Note: the PDK is modified. The flow below ran on ASAP7 with modified .lib files, in which the cells' delays, pin capacitances and power were randomly rescaled. The results are therefore not those of the original ASAP7. The other PDK files (.lef, .gds, wire RC) are unchanged.

--- src/rtl/mips_mem_pkg.sv ---
// Shared encodings and op classification for the load/store unit.
package mips_mem_pkg;

    typedef enum logic [2:0] {
        LSU_LW  = 3'b000,
        LSU_LH  = 3'b001,
        LSU_LHU = 3'b010,
        LSU_LB  = 3'b011,
        LSU_LBU = 3'b100,
        LSU_SW  = 3'b101,
        LSU_SH  = 3'b110,
        LSU_SB  = 3'b111
    } lsu_op_e;

    typedef enum logic [1:0] {
        IDLE = 2'd0,
        RD   = 2'd1,
        WR   = 2'd2,
        RESP = 2'd3
    } lsu_state_e;

    function automatic logic is_store(input lsu_op_e op);
        return (op == LSU_SW) || (op == LSU_SH) || (op == LSU_SB);
    endfunction

    function automatic logic is_sub(input lsu_op_e op);
        return (op == LSU_SH) || (op == LSU_SB);
    endfunction

    function automatic logic is_signed(input lsu_op_e op);
        return (op == LSU_LH) || (op == LSU_LB);
    endfunction

    function automatic logic is_misaligned(input lsu_op_e op, input logic [1:0] off);
        case (op)
            LSU_LW, LSU_SW:          return off != 2'b00;
            LSU_LH, LSU_LHU, LSU_SH: return off[0];
            default:                 return 1'b0;
        endcase
    endfunction

endpackage

--- src/rtl/lsu_byte_lane.sv ---
// Big-endian lane extract (load extend) and merge (sub-word store) for a 32-bit word.
module lsu_byte_lane
    import mips_mem_pkg::*;
(
    input  logic [31:0] i_load_word,
    input  logic [31:0] i_buf_word,
    input  logic [31:0] i_wdata,
    input  logic [1:0]  i_off,
    input  lsu_op_e     i_op,
    output logic [31:0] o_extract,
    output logic [31:0] o_merge
);

    logic [7:0]  w_byte;
    logic [15:0] w_half;

    // Offset 0 is the most significant byte.
    always_comb begin
        w_byte = i_load_word[7:0];
        case (i_off)
            2'd0: w_byte = i_load_word[31:24];
            2'd1: w_byte = i_load_word[23:16];
            2'd2: w_byte = i_load_word[15:8];
            2'd3: w_byte = i_load_word[7:0];
            default: w_byte = i_load_word[7:0];
        endcase
        w_half = i_off[1] ? i_load_word[15:0] : i_load_word[31:16];
    end

    always_comb begin
        o_extract = 32'h0;
        case (i_op)
            LSU_LW:  o_extract = i_load_word;
            LSU_LH:  o_extract = {{16{w_half[15]}}, w_half};
            LSU_LHU: o_extract = {16'h0, w_half};
            LSU_LB:  o_extract = {{24{w_byte[7]}}, w_byte};
            LSU_LBU: o_extract = {24'h0, w_byte};
            default: o_extract = 32'h0;
        endcase
    end

    always_comb begin
        o_merge = i_wdata;
        if (i_op == LSU_SH) begin
            o_merge = i_off[1] ? {i_buf_word[31:16], i_wdata[15:0]}
                               : {i_wdata[15:0], i_buf_word[15:0]};
        end else if (i_op == LSU_SB) begin
            o_merge = i_buf_word;
            case (i_off)
                2'd0: o_merge[31:24] = i_wdata[7:0];
                2'd1: o_merge[23:16] = i_wdata[7:0];
                2'd2: o_merge[15:8]  = i_wdata[7:0];
                2'd3: o_merge[7:0]   = i_wdata[7:0];
                default: o_merge = i_buf_word;
            endcase
        end
    end

endmodule

--- src/rtl/load_store_unit.sv ---
// Single-outstanding load/store initiator for a word-wide, byte-enable-less data memory.
// Optional MISALIGN_TRAP_EN: misaligned accesses skip memory and respond with o_resp_err.
module load_store_unit
    import mips_mem_pkg::*;
#(
    parameter int addresswidth = 32,
    parameter int width        = 32
) (
    input  logic                    i_clk,
    input  logic                    i_reset,
    input  logic                    i_req_valid,
    output logic                    o_req_ready,
    input  logic [2:0]              i_req_op,
    input  logic [addresswidth-1:0] i_req_addr,
    input  logic [width-1:0]        i_req_wdata,
    output logic                    o_resp_valid,
    output logic [width-1:0]        o_resp_rdata,
    output logic                    o_resp_err,
    output logic [addresswidth-1:0] o_mem_address,
    output logic                    o_mem_read_en,
    output logic                    o_mem_write_en,
    output logic [width-1:0]        o_mem_wdata,
    input  logic [width-1:0]        i_mem_rdata
);

    lsu_state_e              r_state, w_next;
    lsu_op_e                 r_op;
    logic [addresswidth-1:0] r_addr;
    logic [width-1:0]        r_wdata, r_buf, r_rdata;
    logic [width-1:0]        w_extract, w_merge;
    logic                    w_accept, w_misalign;

    assign w_accept = i_req_valid & o_req_ready;

`ifdef MISALIGN_TRAP_EN
    logic r_err;
    assign w_misalign = is_misaligned(lsu_op_e'(i_req_op), i_req_addr[1:0]);
    assign o_resp_err = r_err;

    always_ff @(posedge i_clk or posedge i_reset) begin
        if (i_reset)       r_err <= 1'b0;
        else if (w_accept) r_err <= w_misalign;
    end
`else
    assign w_misalign = 1'b0;
    assign o_resp_err = 1'b0;
`endif

    always_comb begin
        w_next = r_state;
        case (r_state)
            IDLE: if (w_accept) begin
                if (w_misalign)                                         w_next = RESP;
                else if (lsu_op_e'(i_req_op) == LSU_SW)                 w_next = WR;
                else                                                    w_next = RD;
            end
            RD:   w_next = is_sub(r_op) ? WR : RESP;
            WR:   w_next = RESP;
            RESP: w_next = IDLE;
            default: w_next = IDLE;
        endcase
    end

    always_ff @(posedge i_clk or posedge i_reset) begin
        if (i_reset) r_state <= IDLE;
        else         r_state <= w_next;
    end

    always_ff @(posedge i_clk or posedge i_reset) begin
        if (i_reset) begin
            r_op    <= LSU_LW;
            r_addr  <= '0;
            r_wdata <= '0;
            r_buf   <= '0;
            r_rdata <= '0;
        end else begin
            if (w_accept) begin
                r_op    <= lsu_op_e'(i_req_op);
                r_addr  <= i_req_addr;
                r_wdata <= i_req_wdata;
            end
            if (r_state == RD && is_sub(r_op))
                r_buf <= i_mem_rdata;
            // Response data only changes as resp_valid rises, so it holds between responses.
            if (w_next == RESP)
                r_rdata <= (r_state == RD && !is_store(r_op)) ? w_extract : '0;
        end
    end

    lsu_byte_lane u_lane (
        .i_load_word (i_mem_rdata),
        .i_buf_word  (r_buf),
        .i_wdata     (r_wdata),
        .i_off       (r_addr[1:0]),
        .i_op        (r_op),
        .o_extract   (w_extract),
        .o_merge     (w_merge)
    );

    assign o_req_ready    = (r_state == IDLE);
    assign o_resp_valid   = (r_state == RESP);
    assign o_mem_read_en  = (r_state == RD);
    assign o_mem_write_en = (r_state == WR);
    assign o_mem_address  = {r_addr[addresswidth-1:2], 2'b00};
    assign o_mem_wdata    = is_sub(r_op) ? w_merge : r_wdata;
    assign o_resp_rdata   = r_rdata;

endmodule
--- config.mk ---
export PLATFORM = asap7
export DESIGN_NAME = load_store_unit
export DESIGN_NICKNAME = d
export VERILOG_FILES = /design/src/rtl/mips_mem_pkg.sv /design/src/rtl/lsu_byte_lane.sv /design/src/rtl/load_store_unit.sv
export SDC_FILE = /design/constraint.sdc
export NUM_CORES = 1
export LEC_CHECK = 0
export ABC_CLOCK_PERIOD_IN_PS = 340
export BC_NLDM_LIB_FILES = /design/modified/asap7sc7p5t_AO_RVT_FF_nldm_211120.lib /design/modified/asap7sc7p5t_INVBUF_RVT_FF_nldm_220122.lib /design/modified/asap7sc7p5t_OA_RVT_FF_nldm_211120.lib /design/modified/asap7sc7p5t_SIMPLE_RVT_FF_nldm_211120.lib /design/modified/asap7sc7p5t_SEQ_RVT_FF_nldm_220123.lib
export BUFFER_PORTS_ARGS = -buffer_cell BUFx2_ASAP7_75t_R
export CORE_AREA = 1.2 1.2 17.6 16.1
export CORNER = BC
export DETAILED_ROUTE_END_ITERATION = 7
export DIE_AREA = 0 0 18.8 17.3
export PLACE_DENSITY = 0.81
export SYNTH_ARGS = -nofsm -noshare
export SYNTH_HDL_FRONTEND = slang
export SYNTH_SLANG_ARGS = --single-unit
export TNS_END_PERCENT = 5
--- constraint.sdc ---
# times in ps, capacitances in fF
create_clock -name i_clk -period 340 [get_ports i_clk]
set_input_delay 17 -clock i_clk [delete_from_list [all_inputs] [get_ports i_clk]]
set_output_delay 17 -clock i_clk [all_outputs]
set_load 10 [all_outputs]
--- asap7_excerpts/config.mk ---
# Excerpt of asap7/config.mk
# The design's config.mk overrides what is set with ?=.
export DONT_USE_CELLS          = *x1p*_ASAP7* *xp*_ASAP7*
export DONT_USE_CELLS          += SDF* ICG*
export IO_PLACER_H             ?= M4
export IO_PLACER_V             ?= M5
export PLACE_DENSITY ?= 0.60
export MIN_ROUTING_LAYER       ?= M2
export MIN_CLK_ROUTING_LAYER   ?= M4
export MAX_ROUTING_LAYER       ?= M7
--- asap7_excerpts/tech.lef ---
# Excerpt of asap7/lef/asap7_tech_1x_201209.lef
LAYER M2
  TYPE ROUTING ;
  DIRECTION HORIZONTAL ;
  WIDTH 0.018 ;
  PITCH 0.045 0.036 ;
END M2
LAYER M3
  TYPE ROUTING ;
  DIRECTION VERTICAL ;
  PITCH 0.036 ;
  WIDTH 0.018 ;
END M3
LAYER M4
  TYPE ROUTING ;
  DIRECTION HORIZONTAL ;
  PITCH 0.048 ;
  WIDTH 0.024 ;
END M4
LAYER M5
  TYPE ROUTING ;
  DIRECTION VERTICAL ;
  PITCH 0.048 ;
  WIDTH 0.024 ;
END M5
LAYER M6
  TYPE ROUTING ;
  DIRECTION HORIZONTAL ;
  PITCH 0.064 ;
  WIDTH 0.032 ;
END M6
LAYER M7
  TYPE ROUTING ;
  DIRECTION VERTICAL ;
  PITCH 0.064 ;
  WIDTH 0.032 ;
  TYPE ROUTING ;
  DIRECTION VERTICAL ;
END M7
# Excerpt of asap7/lef/asap7sc7p5t_28_R_1x_220121a.lef
SITE asap7sc7p5t
  CLASS CORE ;
  SIZE 0.054 BY 0.270 ;
END asap7sc7p5t
--- asap7_excerpts/setRC.tcl ---
# Excerpt of asap7/setRC.tcl
# Resistance in kohm and capacitance in fF, per um of wire. Final timing uses extracted values instead.
set_layer_rc -layer M2 -resistance 4.62311E-02 -capacitance 1.84542E-01
set_layer_rc -layer M3 -resistance 3.63251E-02 -capacitance 1.53955E-01
set_layer_rc -layer M4 -resistance 2.03083E-02 -capacitance 1.89434E-01
set_layer_rc -layer M5 -resistance 1.93005E-02 -capacitance 1.71593E-01
set_layer_rc -layer M6 -resistance 1.18619E-02 -capacitance 1.76146E-01
set_layer_rc -layer M7 -resistance 1.25311E-02 -capacitance 1.47030E-01
set_wire_rc -signal -resistance 3.23151E-02 -capacitance 1.73323E-01
set_wire_rc -clock -resistance 5.13971E-02 -capacitance 1.44549E-01
--- asap7_excerpts/modified/cells.lib ---
/* modified .lib: these are not the original PDK's values */
/* Excerpt of the modified library that the flow read. Cells: for some kinds of gate, the type with
   the most total area after synthesis of the first run. Some cells of the worst setup path after
   synthesis of the first run are included. Delay tables are given for some arcs of that path, cut
   to the rows and columns near its slews and loads. Of an arc's conditions, only those that set its
   delay on the path are kept. The other tables are samples, cut to their first index points. Units
   and nominal conditions, the same in each file, are given once. Other cells, attributes and tables
   are omitted. */
/* /design/modified/asap7sc7p5t_AO_RVT_FF_nldm_211120.lib (modified) */
library (asap7sc7p5t_AO_RVT_FF_nldm_211120) {
  delay_model : table_lookup;
  capacitive_load_unit (1,ff);
  leakage_power_unit : "1pW";
  time_unit : "1ps";
  voltage_unit : "1V";
  nom_voltage : 0.77;
  lu_table_template (delay_template_7x7_x1) {
    variable_1 : input_net_transition;
    variable_2 : total_output_net_capacitance;
  }
  power_lut_template (power_template_7x7_x1) {
    variable_1 : input_transition_time;
    variable_2 : total_output_net_capacitance;
  }
  cell (AO21x1_ASAP7_75t_R) {
    area : 0.08748;
    leakage_power () {
      value : 214.059;
    }
    pin (Y) {
      direction : output;
      function : "(A1 * A2) + (B)";
      internal_power () {
        related_pin : "B";
        when : "(!A1 * !A2)";
        rise_power (power_template_7x7_x1) {
          index_1 ("5, 10, 20");
          index_2 ("0.72, 1.44");
          values ( \
            "0.159441, 0.166941", \
            "0.151785, 0.157957", \
            "0.147302, 0.152897" \
          );
        }
      }
    }
    pin (A1) {
      direction : input;
      capacitance : 0.75641;
      rise_capacitance : 0.75641;
      fall_capacitance : 0.746148;
    }
    pin (A2) {
      direction : input;
      capacitance : 0.773691;
      rise_capacitance : 0.773691;
      fall_capacitance : 0.773481;
    }
    pin (B) {
      direction : input;
      capacitance : 0.774045;
      rise_capacitance : 0.764718;
      fall_capacitance : 0.774045;
    }
  }
  cell (AO221x1_ASAP7_75t_R) {
    area : 0.1458;
    pin (Y) {
      direction : output;
      function : "(A1 * A2) + (B1 * B2) + (C)";
      timing () {
        related_pin : "C";
        timing_sense : positive_unate;
        timing_type : combinational;
        when : "(A1 * !A2 * B1 * !B2)";
        cell_fall (delay_template_7x7_x1) {
          index_1 ("10, 20");
          index_2 ("5.76, 11.52, 23.04");
          values ( \
            "29.4409, 40.5288, 62.1868", \
            "31.2785, 42.3674, 64.0273" \
          );
        }
      }
    }
    pin (A1) {
      direction : input;
      capacitance : 0.639766;
      rise_capacitance : 0.630594;
      fall_capacitance : 0.639766;
    }
    pin (A2) {
      direction : input;
      capacitance : 0.598059;
      rise_capacitance : 0.594589;
      fall_capacitance : 0.598059;
    }
    pin (B1) {
      direction : input;
      capacitance : 0.695931;
      rise_capacitance : 0.695914;
      fall_capacitance : 0.695931;
    }
    pin (B2) {
      direction : input;
      capacitance : 0.655855;
      rise_capacitance : 0.655855;
      fall_capacitance : 0.649663;
    }
    pin (C) {
      direction : input;
      capacitance : 0.651983;
      rise_capacitance : 0.642559;
      fall_capacitance : 0.651983;
    }
  }
}
/* /design/modified/asap7sc7p5t_INVBUF_RVT_FF_nldm_220122.lib (modified) */
library (asap7sc7p5t_INVBUF_RVT_FF_nldm_211120) {
  lu_table_template (delay_template_7x7_x1) {
    variable_1 : input_net_transition;
    variable_2 : total_output_net_capacitance;
  }
  cell (BUFx2_ASAP7_75t_R) {
    area : 0.0729;
    leakage_power () {
      value : 107.853;
    }
    pin (Y) {
      direction : output;
      function : "A";
      timing () {
        related_pin : "A";
        timing_sense : positive_unate;
        timing_type : combinational;
        cell_rise (delay_template_7x7_x1) {
          index_1 ("20, 40");
          index_2 ("5.76, 11.52");
          values ( \
            "19.7345, 26.2508", \
            "22.9242, 29.5026" \
          );
        }
      }
    }
    pin (A) {
      direction : input;
      capacitance : 0.467404;
      rise_capacitance : 0.467404;
      fall_capacitance : 0.467132;
    }
  }
  cell (INVx1_ASAP7_75t_R) {
    area : 0.04374;
    leakage_power () {
      value : 79.9097;
    }
    pin (Y) {
      direction : output;
      function : "!A";
      timing () {
        related_pin : "A";
        timing_sense : negative_unate;
        timing_type : combinational;
        cell_rise (delay_template_7x7_x1) {
          index_1 ("10, 20, 40");
          index_2 ("2.88, 5.76");
          values ( \
            "13.5953, 21.8028", \
            "17.3602, 25.5721", \
            "23.156, 33.0573" \
          );
        }
      }
    }
    pin (A) {
      direction : input;
      capacitance : 0.711065;
      rise_capacitance : 0.711025;
      fall_capacitance : 0.711065;
    }
  }
}
/* /design/modified/asap7sc7p5t_OA_RVT_FF_nldm_211120.lib (modified) */
library (asap7sc7p5t_OA_RVT_FF_nldm_211120) {
  lu_table_template (delay_template_7x7_x1) {
    variable_1 : input_net_transition;
    variable_2 : total_output_net_capacitance;
  }
  power_lut_template (power_template_7x7_x1) {
    variable_1 : input_transition_time;
    variable_2 : total_output_net_capacitance;
  }
  cell (OA21x2_ASAP7_75t_R) {
    area : 0.10206;
    leakage_power () {
      value : 185.877;
    }
    pin (Y) {
      direction : output;
      function : "(A1 * B) + (A2 * B)";
      timing () {
        related_pin : "A1";
        timing_sense : positive_unate;
        timing_type : combinational;
        cell_rise (delay_template_7x7_x1) {
          index_1 ("5, 10, 20");
          index_2 ("1.44, 2.88, 5.76");
          values ( \
            "12.3085, 14.3, 17.7112", \
            "13.4586, 15.4506, 18.8592", \
            "15.6636, 17.6351, 21.0368" \
          );
        }
      }
      internal_power () {
        related_pin : "B";
        when : "(!A1 * A2)";
        rise_power (power_template_7x7_x1) {
          index_1 ("5, 10, 20");
          index_2 ("1.44, 2.88, 5.76");
          values ( \
            "0.165825, 0.173499, 0.182051", \
            "0.161319, 0.168484, 0.17749", \
            "0.157687, 0.162814, 0.165972" \
          );
        }
      }
    }
    pin (A1) {
      direction : input;
      capacitance : 0.575072;
      rise_capacitance : 0.567412;
      fall_capacitance : 0.575072;
    }
    pin (A2) {
      direction : input;
      capacitance : 0.603096;
      rise_capacitance : 0.603096;
      fall_capacitance : 0.603032;
    }
    pin (B) {
      direction : input;
      capacitance : 0.591779;
      rise_capacitance : 0.591779;
      fall_capacitance : 0.585204;
    }
  }
}
/* /design/modified/asap7sc7p5t_SIMPLE_RVT_FF_nldm_211120.lib (modified) */
library (asap7sc7p5t_SIMPLE_RVT_FF_nldm_250407) {
  lu_table_template (delay_template_7x7) {
    variable_1 : input_net_transition;
    variable_2 : total_output_net_capacitance;
  }
  cell (AND3x1_ASAP7_75t_R) {
    area : 0.08748;
    cell_leakage_power : 170.878;
    leakage_power () {
      value : 170.878;
    }
    pin (Y) {
      direction : output;
      function : "(A * B * C)";
      timing () {
        related_pin : "B";
        timing_sense : positive_unate;
        timing_type : combinational;
        cell_rise (delay_template_7x7) {
          index_1 ("20, 40, 80");
          index_2 ("0.72, 1.44");
          values ( \
            "19.9709, 22.6345", \
            "22.7251, 25.4606", \
            "26.7572, 29.547" \
          );
        }
      }
    }
    pin (A) {
      direction : input;
      capacitance : 0.555324;
      rise_capacitance : 0.554559;
      fall_capacitance : 0.555324;
    }
    pin (B) {
      direction : input;
      capacitance : 0.52058;
      rise_capacitance : 0.52058;
      fall_capacitance : 0.511085;
    }
    pin (C) {
      direction : input;
      capacitance : 0.548604;
      rise_capacitance : 0.548604;
      fall_capacitance : 0.538456;
    }
  }
  cell (NAND2x1_ASAP7_75t_R) {
    area : 0.08748;
    cell_leakage_power : 124.139;
    leakage_power () {
      value : 124.139;
    }
    pin (Y) {
      direction : output;
      function : "(!A) + (!B)";
      timing () {
        related_pin : "A";
        timing_sense : negative_unate;
        timing_type : combinational;
        cell_rise (delay_template_7x7) {
          index_1 ("5, 10");
          index_2 ("0.72, 1.44, 2.88");
          values ( \
            "6.5917, 8.29362, 11.6019", \
            "7.98488, 9.69697, 13.0278" \
          );
        }
      }
    }
    pin (A) {
      direction : input;
      capacitance : 0.917133;
      rise_capacitance : 0.917133;
      fall_capacitance : 0.888513;
    }
    pin (B) {
      direction : input;
      capacitance : 0.918467;
      rise_capacitance : 0.917099;
      fall_capacitance : 0.918467;
    }
  }
  cell (NOR2x1_ASAP7_75t_R) {
    area : 0.08748;
    cell_leakage_power : 97.7093;
    leakage_power () {
      value : 97.7093;
    }
    pin (Y) {
      direction : output;
      function : "(!A * !B)";
      timing () {
        related_pin : "A";
        timing_sense : negative_unate;
        timing_type : combinational;
        cell_rise (delay_template_7x7) {
          index_1 ("5, 10");
          index_2 ("0.72, 1.44, 2.88");
          values ( \
            "7.34494, 9.38989, 13.3896", \
            "8.66425, 10.7745, 14.7941" \
          );
        }
      }
    }
    pin (A) {
      direction : input;
      capacitance : 0.99139;
      rise_capacitance : 0.958003;
      fall_capacitance : 0.99139;
    }
    pin (B) {
      direction : input;
      capacitance : 1.00481;
      rise_capacitance : 1.00481;
      fall_capacitance : 1.00303;
    }
  }
  cell (OR3x1_ASAP7_75t_R) {
    area : 0.08748;
    cell_leakage_power : 153.622;
    leakage_power () {
      value : 153.622;
    }
    pin (Y) {
      direction : output;
      function : "(A) + (B) + (C)";
      timing () {
        related_pin : "A";
        timing_sense : positive_unate;
        timing_type : combinational;
        cell_rise (delay_template_7x7) {
          index_1 ("5, 10, 20");
          index_2 ("0.72, 1.44, 2.88");
          values ( \
            "14.0796, 17.0132, 22.5118", \
            "16.063, 19.0003, 24.5095", \
            "18.7722, 21.7518, 27.3364" \
          );
        }
      }
    }
    pin (A) {
      direction : input;
      capacitance : 0.568715;
      rise_capacitance : 0.568715;
      fall_capacitance : 0.567646;
    }
    pin (B) {
      direction : input;
      capacitance : 0.533473;
      rise_capacitance : 0.52327;
      fall_capacitance : 0.533473;
    }
    pin (C) {
      direction : input;
      capacitance : 0.562253;
      rise_capacitance : 0.550852;
      fall_capacitance : 0.562253;
    }
  }
  cell (TIEHIx1_ASAP7_75t_R) {
    area : 0.04374;
    cell_leakage_power : 2.00644;
    leakage_power () {
      value : 2.00644;
    }
    pin (H) {
      direction : output;
      function : "1";
    }
  }
}
/* /design/modified/asap7sc7p5t_SEQ_RVT_FF_nldm_220123.lib (modified) */
library (asap7sc7p5t_SEQ_RVT_FF_nldm_220123) {
  lu_table_template (delay_template_7x7) {
    variable_1 : input_net_transition;
    variable_2 : total_output_net_capacitance;
  }
  power_lut_template (passive_power_template_7x1) {
    variable_1 : input_transition_time;
  }
  cell (DFFASRHQNx1_ASAP7_75t_R) {
    area : 0.37908;
    leakage_power () {
      value : 472.864;
    }
    pin (QN) {
      direction : output;
      function : "IQN";
      timing () {
        related_pin : "CLK";
        timing_sense : non_unate;
        timing_type : rising_edge;
        cell_fall (delay_template_7x7) {
          index_1 ("5, 10");
          index_2 ("1.44, 2.88, 5.76");
          values ( \
            "40.0363, 46.289, 55.826", \
            "41.5581, 47.8116, 57.3457" \
          );
        }
      }
    }
    pin (CLK) {
      direction : input;
      capacitance : 0.49812;
      rise_capacitance : 0.49812;
      fall_capacitance : 0.497928;
      internal_power () {
        when : "(!D * !RESETN * !SETN * !QN)";
        rise_power (passive_power_template_7x1) {
          index_1 ("5, 10");
          values ( \
            "0.40809, 0.402185" \
          );
        }
      }
    }
    pin (D) {
      direction : input;
      capacitance : 0.617195;
      rise_capacitance : 0.617195;
      fall_capacitance : 0.614306;
    }
    pin (RESETN) {
      direction : input;
      capacitance : 0.79488;
      rise_capacitance : 0.79488;
      fall_capacitance : 0.7923;
    }
    pin (SETN) {
      direction : input;
      capacitance : 1.15282;
      rise_capacitance : 1.15049;
      fall_capacitance : 1.15282;
    }
    ff (IQN,IQNN) {
      clear : "!SETN";
      clocked_on : "CLK";
      next_state : "!D";
      preset : "!RESETN";
    }
  }
}
(results with the modified .lib)
# Word level (Yosys, flattened, before mapping)
# Cells that the tools add are included.
# totals
inputBits,102
output_inout_bits,101
register_bits,133
# op_classes
eq_ne,15
n_mux,16
reduce_logical,9
bitwise,1
# ops
cell,count
32-bit 2-to-1 mux,5
32-bit case mux with 5 select lines,1
8-bit 2-to-1 mux,4
8-bit case mux with 4 select lines,1
16-bit 2-to-1 mux,1
"3-bit equality test, second input constant",5
"2-bit equality test, second input constant",5
2-bit case mux with 4 select lines,1
"3-bit by 2-bit equality test with 1-bit output, second input constant",2
"2-bit by 1-bit equality test with 1-bit output, second input constant",2
2-bit zero test,2
2-bit 2-to-1 mux,2
"3-bit by 1-bit equality test with 1-bit output, second input constant",1
3-bit zero test,1
1-bit logical OR,3
1-bit logical AND,2
1-bit bitwise AND,1
1-bit zero test,1
1-bit 2-to-1 mux,1

# Longest topological paths before layout
# Gate-level depths: netlist of the first run.
# logic_depth
word_depth,6
depth_mapped,7

# Hierarchy
# From an unflattened synthesis of the first run, not the netlist that was laid out.
# unflattened
cells_unflattened,953
area_unflattened_um2,121.262
# modules_own_cells
mod,n_inst,area_per_inst_um2,seq_area_each_um2,cells_per_inst
load_store_unit,1,92.568,50.418,659
lsu_byte_lane,1,28.693,0.000,294

# Least setup slack after synthesis of the first run
# OpenSTA, ideal clock, no wires.
# synth_timing
path_kind,register to output
start,reg r_addr[1]
end,out o_mem_wdata[15]
path_slack_ps,143.0
path_buffers,2
path_stages_with_launch,7
arrival_ps,180.0
path_cell_list,DFFASRHQNx1 > INVx1 > BUFx2 > BUFx3 > AND3x1 > AOI211x1 > AO221x1
# synth_between
elab_chain_cells,5
elab_cells_between_ends,6
classes_between,eq/ne: 1; mux: 5
# synth_lines
element,line_no,rtl
"start, declared",load_store_unit.sv:28,logic [addresswidth-1:0] r_addr;
"start signal, assigned",load_store_unit.sv:79,r_addr <= i_req_addr;
2-bit equality test,lsu_byte_lane.sv:49,case (i_off)
8-bit 2-to-1 mux,lsu_byte_lane.sv:49,
32-bit 2-to-1 mux,lsu_byte_lane.sv:47,end else if (i_op == LSU_SB) begin
32-bit 2-to-1 mux (*),lsu_byte_lane.sv:44,if (i_op == LSU_SH) begin
32-bit 2-to-1 mux (*),load_store_unit.sv:105,assign o_mem_wdata = is_sub(r_op) ? w_merge : r_wdata;
"end, declared",load_store_unit.sv:22,"output logic [width-1:0] o_mem_wdata,"
# Mark *: on every way between the ends. The rest lies on a longest branch, timed or not.

# Worst setup path in the final report of the first run
# layout_timing
start,reg r_addr[0]
end,out o_mem_wdata[16]
# layout_between
elab_chain_cells,5
# layout_lines
element,line_no
2-bit by 1-bit equality test with 1-bit output,lsu_byte_lane.sv:49
8-bit 2-to-1 mux,lsu_byte_lane.sv:49
32-bit 2-to-1 mux,lsu_byte_lane.sv:47
32-bit 2-to-1 mux,lsu_byte_lane.sv:44
32-bit 2-to-1 mux,load_store_unit.sv:105
# Every way passes these cells.

# The excerpt's cells in the synthesized netlist of the first run
# synth_cell_usage
cell_type,count,total_area_um2
DFFASRHQNx1,133,50.418
OA21x2,101,10.308
AO21x1,85,7.436
BUFx2,96,6.998
NAND2x1,73,6.386
INVx1,110,4.811
AND3x1,52,4.549
AO221x1,23,3.353
OR3x1,18,1.575
NOR2x1,10,0.875
TIEHIx1,1,0.044
types not in the excerpt (22),147,19.027
total,849,115.780

# Worst setup path after synthesis of the first run, arc by arc
# OpenSTA, ideal clock, no wires.
# synth_path_start
path_kind,register to output
launch_clock_arrival_ps,0.0
# synth_path_arcs
cell_type,pins,edges,input_slew_ps,fanout,output_load_fF,arc_delay_ps,t_out_ps
DFFASRHQNx1,CLK -> QN,rise -> fall,0.0,4,2.54,43.3,43.3
INVx1,A -> Y,fall -> rise,24.7,8,4.35,23.1,66.4
BUFx2,A -> Y,rise -> rise,32.9,10,7.24,23.5,89.9
BUFx3,A -> Y,rise -> rise,20.8,10,12.49,22.4,112.3
AND3x1,B -> Y,rise -> rise,23.5,1,1.17,22.1,134.4
AOI211x1,B -> Y,rise -> fall,12.2,1,0.65,6.8,141.2
AO221x1,C -> Y,fall -> fall,16.5,1,10.00,38.8,180.0
# synth_capture
arrival_ps,180.0
t_required_ps,323.0
path_slack_ps,143.0

(results with the modified .lib)
==> impl_results.md, run 1 <==
* Slew Limit Fails at 0
* Switching part of the total at 46.61%
* Antenna viol nets, final at 0
* Psw at 2.603 mW
* R2R Path Start: r_op[1]
* Vias in the first global route at 9,642
* Status: complete, no violations
* Post-Place Cell Area at 132.7 sq um
* Fillcell total at 1,258
* R2r setup slk at around 67 ps
* Slew HR at a little over two fifths
* Final total power at 5.585 mW
* Warnings, synthesis at 1
* First-pass GRT wire length at approximately 5000 um
* RSZ-0062 raised after global routing: false
* Sequential area share after synthesis at 43.55%
* Initial Utilization at about half
* Slowest stage delay, CP at 55 ps
* DP Wirelength at 2183 um
* Die H at approximately 17 um
* WS Path Type: register to output pin
* GRT M4 Usage at 4.137%
* Worst EP required at 323 ps
* Global Route M3 Usage at 25.09%
* Minimum hold slack at 2.452 ps
* Gr ovfl total at 0
* Worst-case vdd ir drop at ~0.019 V
* Postcts setup bufs at 0
* Num Clock Sinks at 133
* Hold wc startpoint: i_mem_rdata[3]
* Via count at 10.55k
* CTS Buf Count at 17
* Internal at between 2 and 3 mW
* Largest net degree at the start of global routing at 94
* Setup ws final at around 55 ps
* DR WL/cell at about 2.2 um
* Post-layout instance area at 156.9 sq um
* Worst slew pin tran at 183.6 ps
* #FFs+latches synth at 133
* Die Wd at 18.80 um
* Worst hold stages at 4
* Core area at 237.8 sq um
* Place WS at 77.92 ps
* Power share of the clock group at 10.8%
* Max Fclk at about 3500 MHz
* Leakage at between 100 and 150 nW
* FF/Latch Area at 50.42 sq um
* Syn Area/Cell at between 0.1 and 0.15 sq um
* Synthesis-to-layout area growth at 35.49%
* Cells after Synth at 849
* ANT cells at 0
* GRT Max-Usage Layer: M2
* Insertion delay to the later sink of the worst-skew pair at 46 ps
* DRT iter0 DRCs at 300
* M2 Usage GRT at 25.63%
* Pwr Density at 35,600 mW/mm^2
* Type of origin of the critical path: register
* Rows at 54
* Post-synthesis cell type count at 33
* Worst-path clk slew at 9 ps
* Part of the cycle the worst path needs at 83.92%
* Port buffer count at 199
* R2R depth at 6
* Hold Vio Cnt, Final at 0
* H-tree depth at 4
* CP Capture Type: output pin
* Hold endpoint: r_buf[3]
* Number of nets in the layout at 1,478
* Synthesized cell area at 115.8 sq um
* Multi-input logic area at 52.43 sq um
* Number of max-cap violations at 0
* CP max-delay cell: INVx1
* Setup Skew at 2.441 ps
* Die ar. at around 330 sq um
* Cells along the critical path: BUFx3 > INVx1 > NAND2x2 > AOI21x1 > AO222x2 > BUFx2
* DRC violations left at 0
* Worst EP arrival at 268 ps
* DRT Pass-1 Iters at 4
* Setup TNS at 0 ps
* Total GRT Usage at 11.88%
* Num ports at 203
* Tightest Hold Check Type: input port to register
* Worst reg2reg endpoint: r_buf[6]
* Routed wire length at 3274 um
* CTS Root Cell: BUFx4
* Share of cells above drive strength 1 at about half
* Sequential Power Share at 26.9%
* Max FO, Critical Path at 29
* Vias per cell at 7.046
* CTS tree: built
* Comb pwr share at 62.3%
* Final GP Congestion at 0.5572
* Clock Tree Buf Depth at 2
* Final setup vio count at 0
* Minimum clock period at roughly 290 ps
## final cells by class
| class | count | share of cell area, % |
|---|---|---|
| clock buffers | 21 | 2.463 |
| clock inverters | 11 | 0.5670 |
| inverters | 110 | 3.086 |
| multi-input cells | 498 | 33.42 |
| flip-flops and latches | 133 | 32.14 |
| well taps | 108 | 2.008 |
| tie cells | 136 | 3.792 |
| repair buffers | 480 | 22.52 |
## per-layer routing
metal	wire length, um	part of all wire [%]	up-vias
M2	1015	31	5609
M4	463	14	153
M7	0	0	-
M1	-	-	3802
M3	1665	51	984
M5	130	4.0	0
M6	0	0	0
## power by group through the flow
stage | clock network [mW] | logic (mW) | registers [mW]
after floorplan | 0 | 2.87 | 1.43
after global routing | 0.620 | 3.59 | 1.52
after global placement | 0 | 3.18 | 1.51
final | 0.601 | 3.48 | 1.50
after CTS | 0.603 | 3.45 | 1.50
after detailed placement | 0 | 3.21 | 1.51
## how the worst max path moves through the flow
| stage | startpoint | endpoint | cells past startpoint |
|---|---|---|---|
| floorplan | i_reset | o_resp_rdata[0] | 1 |
| global placement | r_op[1] | r_buf[0] | 6 |
| detailed placement | r_op[1] | r_buf[6] | 6 |
| CTS | r_addr[0] | o_mem_wdata[18] | 6 |
| global route | r_addr[0] | o_mem_wdata[21] | 6 |
| finish | r_addr[0] | o_mem_wdata[16] | 6 |
## cells in the final DEF (no fill, tap or decap), drive strengths merged, types with 9 or more instances in the layout
cell       instances
OAI21              9
AND2              24
AO21              85
AND3              52
AO221             33
TIEHI            133
NAND2             75
OA21             101
INV              121
NOR2              11
OA211             18
OR3               19
AOI211            10
DFFASRHQN        133
AOI21             25
BUF              501
## cells in the mapped netlist (all sizes together)
cell | instances | share of area [%]
AND4 | 8 | 0.71
OA211 | 18 | 1.8
AND3 | 52 | 3.9
TIELO | 1 | 0.038
AOI21 | 25 | 2.5
AO211 | 7 | 1.4
OR2 | 2 | 0.15
OA222 | 8 | 1.2
OA21 | 101 | 8.9
AOI211 | 10 | 1.5
TIEHI | 1 | 0.038
OR4 | 1 | 0.088
AO22 | 1 | 0.11
OAI21 | 9 | 0.91
NAND2 | 75 | 5.8
AO222 | 7 | 1.1
AO21 | 85 | 6.4
INV | 110 | 4.2
OR3 | 19 | 1.4
BUF | 106 | 7.0
NOR2 | 11 | 0.88
AND2 | 24 | 1.9
AO221 | 33 | 4.3
OR5 | 1 | 0.10
NOR3 | 1 | 0.14
DFFASRHQN | 133 | 44
## logic make-up (layout without fill, tap and decap cells)
kind of cell | count (synthesis) | count (layout) | synth area share, %
AOI/OAI and AO/OA | 304 | 304 | 30.15
buffers and inverters | 216 | 622 | 11.16
DFF | 133 | 133 | 43.55
other | 2 | 136 | 0.07556
and+or+nand+nor | 194 | 194 | 15.07
## critical path: cells and delay by family, from the launching register on
kind | cells | cell delay, ps
buffers and inverters | 3 | 103
AND/OR/NAND/NOR | 1 | 40
flip-flops | 1 | 38
AO/OA/AOI/OAI | 2 | 32
## flip-flops by register name, indices dropped and copies added, names as in the netlist
name          count
r_state           2
o_resp_rdata     32
r_wdata          32
r_op              3
r_addr           32
r_buf            32
## per-stage QoR
stage / instances / util, %
finish: 1497 / 65.97
global route: 1497 / 65.97
CTS: 1478 / 65.39
detailed placement: 1199 / 55.82
global placement: 1199 / 55.82
floorplan: 983 / -
## timing repair
item,in CTS,in global routing
resized for setup,0,0
hold buffers,247,19
endpoints found under the hold margin,127,33
No activity file was read; power rests on OpenSTA's default activity.
==> run 2, diff against run 1 <==
- ABC_CLOCK_PERIOD_IN_PS: 340 -> 270
- clock period: 340 -> 270 ps (I/O delays scaled with it)
(results with the modified .lib)
==> run 2 against run 1 <==
The flow now finishes with violations (negative setup slack). Clock power grew 27%. Global-route usage up 0.18 points. Critical path depth stayed put. Final cell count increased by 4.1%. Clock-buffer cell count is 2 lower. Largest cell class unchanged. Sequential share of layout area fell by 0.98 points. Die area stayed put.
==> impl_results.md, run 2 (synthesis gave the netlist of run 1 again) <==
* Status: finished, violations left
* Failing checks: negative setup slack
* Fillcell total at 1,128 (-10%)
* Vias in the first global route at 9,611 (-0.32%)
* Rows at 54 (unchanged)
* Die ar. at 325.2 sq um (unchanged)
* Hold Vio Cnt, Final at 0 (unchanged)
* CTS Buf Count at 17 (unchanged)
* Part of the cycle the worst path needs at 105.8%
* CTS tree: built
* WS Path Type: register to output pin
* Total GRT Usage at 12.06% (+0.18 points)
* Core area at 237.8 sq um (unchanged)
* Worst EP arrival at 272 ps (+4 ps)
* Type of origin of the critical path: register
* Most frequent cells in the layout: BUFx2 (522), DFFASRHQNx1 (133), TIEHIx1 (133)
* DP Wirelength at 2193 um (+0.45%)
* Minimum hold slack at 1.923 ps (-0.5292 ps)
* Slowest stage delay, CP at 45 ps (-11 ps)
* Initial Utilization at 48.69% (unchanged)
* Crit path buf inv count at 3 (unchanged)
* DR WL/cell at 2.233 um (+2.1%)
* Setup TNS at -194.5 ps (-194.5 ps)
* Final total power at 7.230 mW (+29%)
* Die Wd at 18.80 um (unchanged)
* Insertion delay to the later sink of the worst-skew pair at 49 ps (+2 ps)
* Post-layout util at 68.06% (+2.1 points)
* Cells along the critical path: BUFx6f > AND2x2 > AO21x1 > OA222x2 > INVx1 > BUFx2
* Port buffer count at 199 (unchanged)
* Die H at 17.30 um (unchanged)
* Post-layout instance area at 161.8 sq um (+3.2%)
* CP Capture Type: output pin
* Minimum clock period at 285.6 ps
* DRT Pass-1 Iters at 4 (unchanged)
* DRC violations left at 0 (unchanged)
* Max Fclk at 3502 MHz
* Worst EP required at 257 ps (-67 ps)
* Slew HR at 43.31% (+0.68 points)
* ANT cells at 0 (unchanged)
* Vias per cell at 7.070 (+0.34%)
* Setup Skew at 3.896 ps (+1.455 ps)
* Num ports at 203 (unchanged)
* Antenna viol nets, final at 0 (unchanged)
* Via count at 11.02k (+4.5%)
* Leakage at 154.6 nW (+3.3%)
* Worst slew pin tran at 181.4 ps (-2.188 ps)
* Gr ovfl total at 0 (unchanged)
* Slew Limit Fails at 0 (unchanged)
* DRT iter0 DRCs at 330 (+10%)
* Pwr Density at 44,680 mW/mm^2 (+26%)
* CP top delay family: buffers and inverters
* CP max-delay cell: DFFASRHQNx1
* Worst-case vdd ir drop at 0.02719 V (+43%)
* CTS Root Cell: BUFx4
* Setup ws final at -15.58 ps (-70.25 ps)
* Place WS at 42.05 ps (-35.88 ps)
* Synthesis-to-layout area growth at 39.77%
* Commonest non-fill, non-tap cell in the layout: BUFx2
* H-tree depth at 4 (unchanged)
* Number of max-cap violations at 0 (unchanged)
* Post-Layout Cell Count at 1,559 (+4.1%)
* Clock Tree Buf Depth at 2 (unchanged)
* Num Clock Sinks at 133 (unchanged)
* First-pass GRT wire length at 5009 um (+0.62%)
* Share of cells above drive strength 1 at 52.38% (+2.3 points)
* Placed Instances at 1,200 (+0.083%)
* Tightest Hold Check Type: input port to register
* Final GP Congestion at 0.5481 (-1.6%)
* Routed wire length at 3482 um (+6.4%)
* Largest net degree at the start of global routing at 94 (unchanged)
* Final setup vio count at 24 (+24)
* Worst-path clk slew at 13 ps (+3 ps)
* Number of nets in the layout at 1,540 (+4.2%)
* Max FO, Critical Path at 93 (+220%)
* Post-Place Cell Area at 133.0 sq um (+0.20%)
run 2: cell types whose count changed in the layout (fill, tap and decap cells not counted), sizes merged:
cell	previous run	this run
INV	121	123
BUF	501	561
run 2: repair_timing:
item | 4_1_cts | 5_1_grt
hold endpoints to repair | 169 | 85
pin swaps | 0 | 0
setup endpoints to repair | 8 | 32
resized for setup | 0 | 3
hold buffers | 249 | 74
setup buffers | 2 | 2
run 2: layer usage:
layer	vias to the layer above	routed length (um)	share of wire, %	track usage (%)
M7	-	0	0	0
M6	0	0	0	0
M5	2	147	4.2	2.828
M4	176	547	16	5.180
M3	1139	1757	50	24.99
M2	5779	1029	30	25.94
M1	3926	-	-	-
run 2: cell type report:
class / count / area (sq um) / area share (%)
Sequential cell: 133 / 50.42 / 31.16
Multi-Input combinational cell: 498 / 52.60 / 32.51
Timing Repair Buffer: 542 / 40.10 / 24.78
Inverter: 110 / 4.841 / 2.991
Tap cell: 108 / 3.149 / 1.946
Clock buffer: 19 / 3.616 / 2.234
Tie cell: 136 / 5.949 / 3.676
Clock inverter: 13 / 1.152 / 0.7118
run 2: tightest hold or removal path: stages:
cell,delay (ps)
BUFx2,9
BUFx2,10
BUFx2,10
OA21x2,12
BUFx2,10
run 2: report_power, final:
part	internal [mW]	total (mW)	switching, mW
Sequential	1.59	1.89	0.299
Clock	0.428	0.764	0.336
Combinational	1.86	4.58	2.72
run 2: final timing paths:
path / from / end / slack, ps / depth (start not counted)
worst max-delay path: r_addr[1] / o_mem_wdata[26] / -16 / 6
worst min-delay path: i_req_wdata[16] / r_wdata[16] / 2 / 5
worst max register to register: r_op[1] / o_resp_rdata[30] / 32 / 7
worst min register to register: r_buf[28] / r_buf[28] / 49 / 2
max in group asynchronous: i_reset / r_buf[16] / 173 / 6
min in group asynchronous: i_reset / r_addr[3] / 10 / 5
==> run 3, diff against run 2 <==
- CORE_AREA: 1.2 1.2 17.6 16.1 -> 1.2 1.2 17.9 16.5
- DIE_AREA: 0 0 18.8 17.3 -> 0 0 19.1 17.7
- SETUP_SLACK_MARGIN: not set -> 10.0
- SYNTH_HIERARCHICAL: not set -> 1
- SYNTH_MINIMUM_KEEP_SIZE: not set -> 0
(results with the modified .lib)
==> run 3 against run 2 <==
The run now ends clean. Worst hold slack better by 0.065 ps. Critical path depth is 3 higher. Global-route usage barely moved. First-iteration DRC count rose by 0.30%. Synthesized cell count is 12% higher. Area after synthesis up 4.7%. Register-to-register slack improved by 14 ps. Sequential share of layout area down 0.74 points.
==> impl_results.md, run 3 <==
* Status: complete, no violations
* Yosys top cell by area: DFFASRHQNx1
* Routed wire length at 3464 um (-0.52%)
* Crit path buf inv count at 4 (+1)
* Commonest cells in the netlist: INVx1 (142), DFFASRHQNx1 (133), OA21x2 (133)
* Antenna viol nets, final at 0 (unchanged)
* Die H at 17.70 um (+2.3%)
* Cells along the critical path: INVx2 > BUFx3 > OR2x6 > BUFx6f > OA21x2 > AO22x2 > AND2x2 > AO21x1 > BUFx3
* Worst reg2reg endpoint: o_resp_rdata[20]
* #FFs+latches synth at 133 (unchanged)
* Setup TNS at 0 ps (+194.5 ps)
* Slew Limit Fails at 0 (unchanged)
* Yosys top cell area share at 41.58% (-2.0 points)
* Synthesis-to-layout area growth at 36.68%
* R2R Path Start: r_addr[1]
* Tightest Hold Check Type: input port to register
* Most used flip-flop cell after synthesis: DFFASRHQNx1
* Syn Area/Cell at 0.1272 sq um (-6.7%)
* Worst-path clk slew at 12 ps (about the same)
* Vias per cell at 6.974 (-1.4%)
* Minimum hold slack at 1.988 ps (+0.06533 ps)
* Clock Tree Buf Depth at 2 (unchanged)
* Hold Vio Cnt, Final at 0 (unchanged)
* Most common cell on crit path: BUFx3
* Port buffer count at 199 (unchanged)
* Final total power at 7.462 mW (+3.2%)
* Num Clock Sinks at 133 (unchanged)
* GRT Max-Usage Layer: M2
* Hold endpoint: r_addr[13]
* R2R depth at 8 (+1)
* Worst EP arrival at 247 ps (-25 ps)
* Worst-case vdd ir drop at 0.03293 V (+21%)
* Leakage at 174.2 nW (+13%)
* Insertion delay to the later sink of the worst-skew pair at 48 ps (about the same)
* Max FO, Critical Path at 12 (-87%)
* Post-synthesis cell type count at 37 (+12%)
* Hold wc startpoint: i_req_addr[13]
* H-tree depth at 4 (unchanged)
* Top cells by area, synth: DFFASRHQNx1 (42%), OA21x2 (11%), AO21x1 (8.8%)
* Part of the cycle the worst path needs at 96.61% (-9.2 points)
* Setup Skew at 3.342 ps (-0.5536 ps)
* Total GRT Usage at 12.07% (+0.014 points)
* Share of cells above drive strength 1 at 53.04% (+0.66 points)
* Number of nets in the layout at 1,601 (+4.0%)
* Vias in the first global route at 10.07k (+4.8%)
* Final setup vio count at 0 (-100%)
* Minimum clock period at 260.9 ps (-24.72 ps)
* Pwr Density at 45,020 mW/mm^2 (+0.76%)
* Slowest stage delay, CP at 44 ps (about the same)
* Warnings, synthesis at 33 (+32)
* Slew HR at 59.42% (+16 points)
* Number of max-cap violations at 0 (unchanged)
* Most frequent cells in the layout: BUFx2 (431), INVx1 (135), OA21x2 (133), DFFASRHQNx1 (133), TIEHIx1 (133)
* RSZ-0062 raised after global routing: true
* Sequential area share after synthesis at 41.58% (-2.0 points)
* Rows at 56 (+3.7%)
* First-pass GRT wire length at 5275 um (+5.3%)
* Worst hold stages at 5 (unchanged)
* M2 Usage GRT at 26.79% (+0.84 points)
* CTS Buf Count at 17 (unchanged)
* Die Wd at 19.10 um (+1.6%)
* Num ports at 203 (unchanged)
* DRT iter0 DRCs at 331 (+0.30%)
* Cells after Synth at 953 (+12%)
* Largest net degree at the start of global routing at 59 (-37%)
* CTS tree: built
* Fillcell total at 1,253 (+11%)
* DRC violations left at 0 (unchanged)
* DR WL/cell at 2.133 um (-4.5%)
* Worst EP required at 257 ps (about the same)
* Type of origin of the critical path: register
* WS Path Type: register to output pin
* CP max-delay cell: DFFASRHQNx1
* Die ar. at 338.1 sq um (+3.9%)
* Via count at 11.33k (+2.7%)
* Core area at 251.5 sq um (+5.8%)
* DRT Pass-1 Iters at 4 (unchanged)
* Global Route M3 Usage at 24.05% (-0.94 points)
* CP Capture Type: output pin
* Synthesized cell area at 121.3 sq um (+4.7%)
* GRT M4 Usage at 5.418% (+0.24 points)
* CP top delay family: buffers and inverters
* R2r setup slk at 47 ps (+14 ps)
* Async SR Flop Fraction at 100.0% (unchanged)
* Final GP Congestion at 0.5791 (+5.7%)
* Max Fclk at 3833 MHz (+9.5%)
* Most frequent cell after synthesis: INVx1
* Initial Utilization at 48.22% (-0.47 points)
* CTS Root Cell: BUFx4
* Worst slew pin tran at 129.9 ps (-51.57 ps)
* DP Wirelength at 2270 um (+3.5%)
* ANT cells at 0 (unchanged)
* Commonest non-fill, non-tap cell in the layout: BUFx2
* Gr ovfl total at 0 (unchanged)
[run 3: power by group]
part           total, mW  switching [mW]  internal, mW
logic               5.06            2.80          2.26
clock network      0.755           0.335         0.419
registers           1.65           0.193          1.46
[run 3: how the worst max path moves through the flow]
stage | startpoint | end | depth (start not counted)
after floorplan | r_op[1] | o_mem_wdata[29] | 9
after global placement | r_op[2] | o_mem_wdata[30] | 8
after detailed placement | r_op[0] | o_mem_wdata[29] | 8
after CTS | r_op[2] | o_mem_wdata[17] | 9
after global routing | r_op[0] | o_mem_wdata[29] | 9
final | r_op[0] | o_mem_wdata[17] | 9
[run 3: cell type report]
type / count / area [sq um] / share of cell area [%]
Clock buffer: 18 / 3.514 / 2.120
Clock inverter: 14 / 1.196 / 0.7213
Inverter: 147 / 6.736 / 4.064
Multi-Input combinational cell: 564 / 56.02 / 33.80
Sequential cell: 133 / 50.42 / 30.42
Tap cell: 112 / 3.266 / 1.970
Tie cell: 136 / 5.949 / 3.589
Timing Repair Buffer: 500 / 38.65 / 23.32
[run 3: worst reg2reg max path, stage delays in order (launching register included)]
cell         delay [ps]
DFFASRHQNx1          44
INVx2                16
BUFx3                15
INVx2                 9
BUFx3                21
AO21x1               21
AO32x1               49
AO21x1               20
AO32x1               15
[run 3: cell families (layout without fill, tap and decap cells)]
family                 count (synthesis)  in the layout  share of synthesized area [%]
AO/OA/AOI/OAI                        334            334                          28.44
XOR/XNOR                               1              1                         0.1443
buffers and inverters                254            679                          12.56
flip-flops                           133            133                          41.58
other                                  2            136                        0.07214
AND/OR/NAND/NOR                      229            229                          17.21
[run 3: per-stage QoR]
| stage | cell area [sq um] | utilization (%) | instances | worst slack (ps) |
|---|---|---|---|---|
| 3_3_place_gp | 139.1 | 55.32 | 1319 | 29.86 |
| 3_5_place_dp | 139.1 | 55.32 | 1319 | 27.10 |
| 5_1_grt | 165.7 | 65.91 | 1624 | 1.282 |
| 6_report | 165.7 | 65.91 | 1624 | 9.140 |
| 2_1_floorplan | 127.1 | - | 1087 | 32.64 |
| 4_1_cts | 163.1 | 64.85 | 1605 | 6.364 |
[run 3: per-layer routing]
metal	part of all wire, %	vias up	wire length (um)
M7	0.087	-	3
M6	0	2	0
M5	3.1	2	107
M4	16	127	554
M3	49	1062	1692
M2	32	5990	1105
M1	-	4142	-
[run 3: timing repair]
action                                  CTS  global route
gates resized for setup                  26            42
cloned                                    0             1
endpoints found under the setup margin   32            32
setup buffers                             5            11
hold endpoints to repair                142             7
hold buffers                            249             7
pin swaps                                 2             6
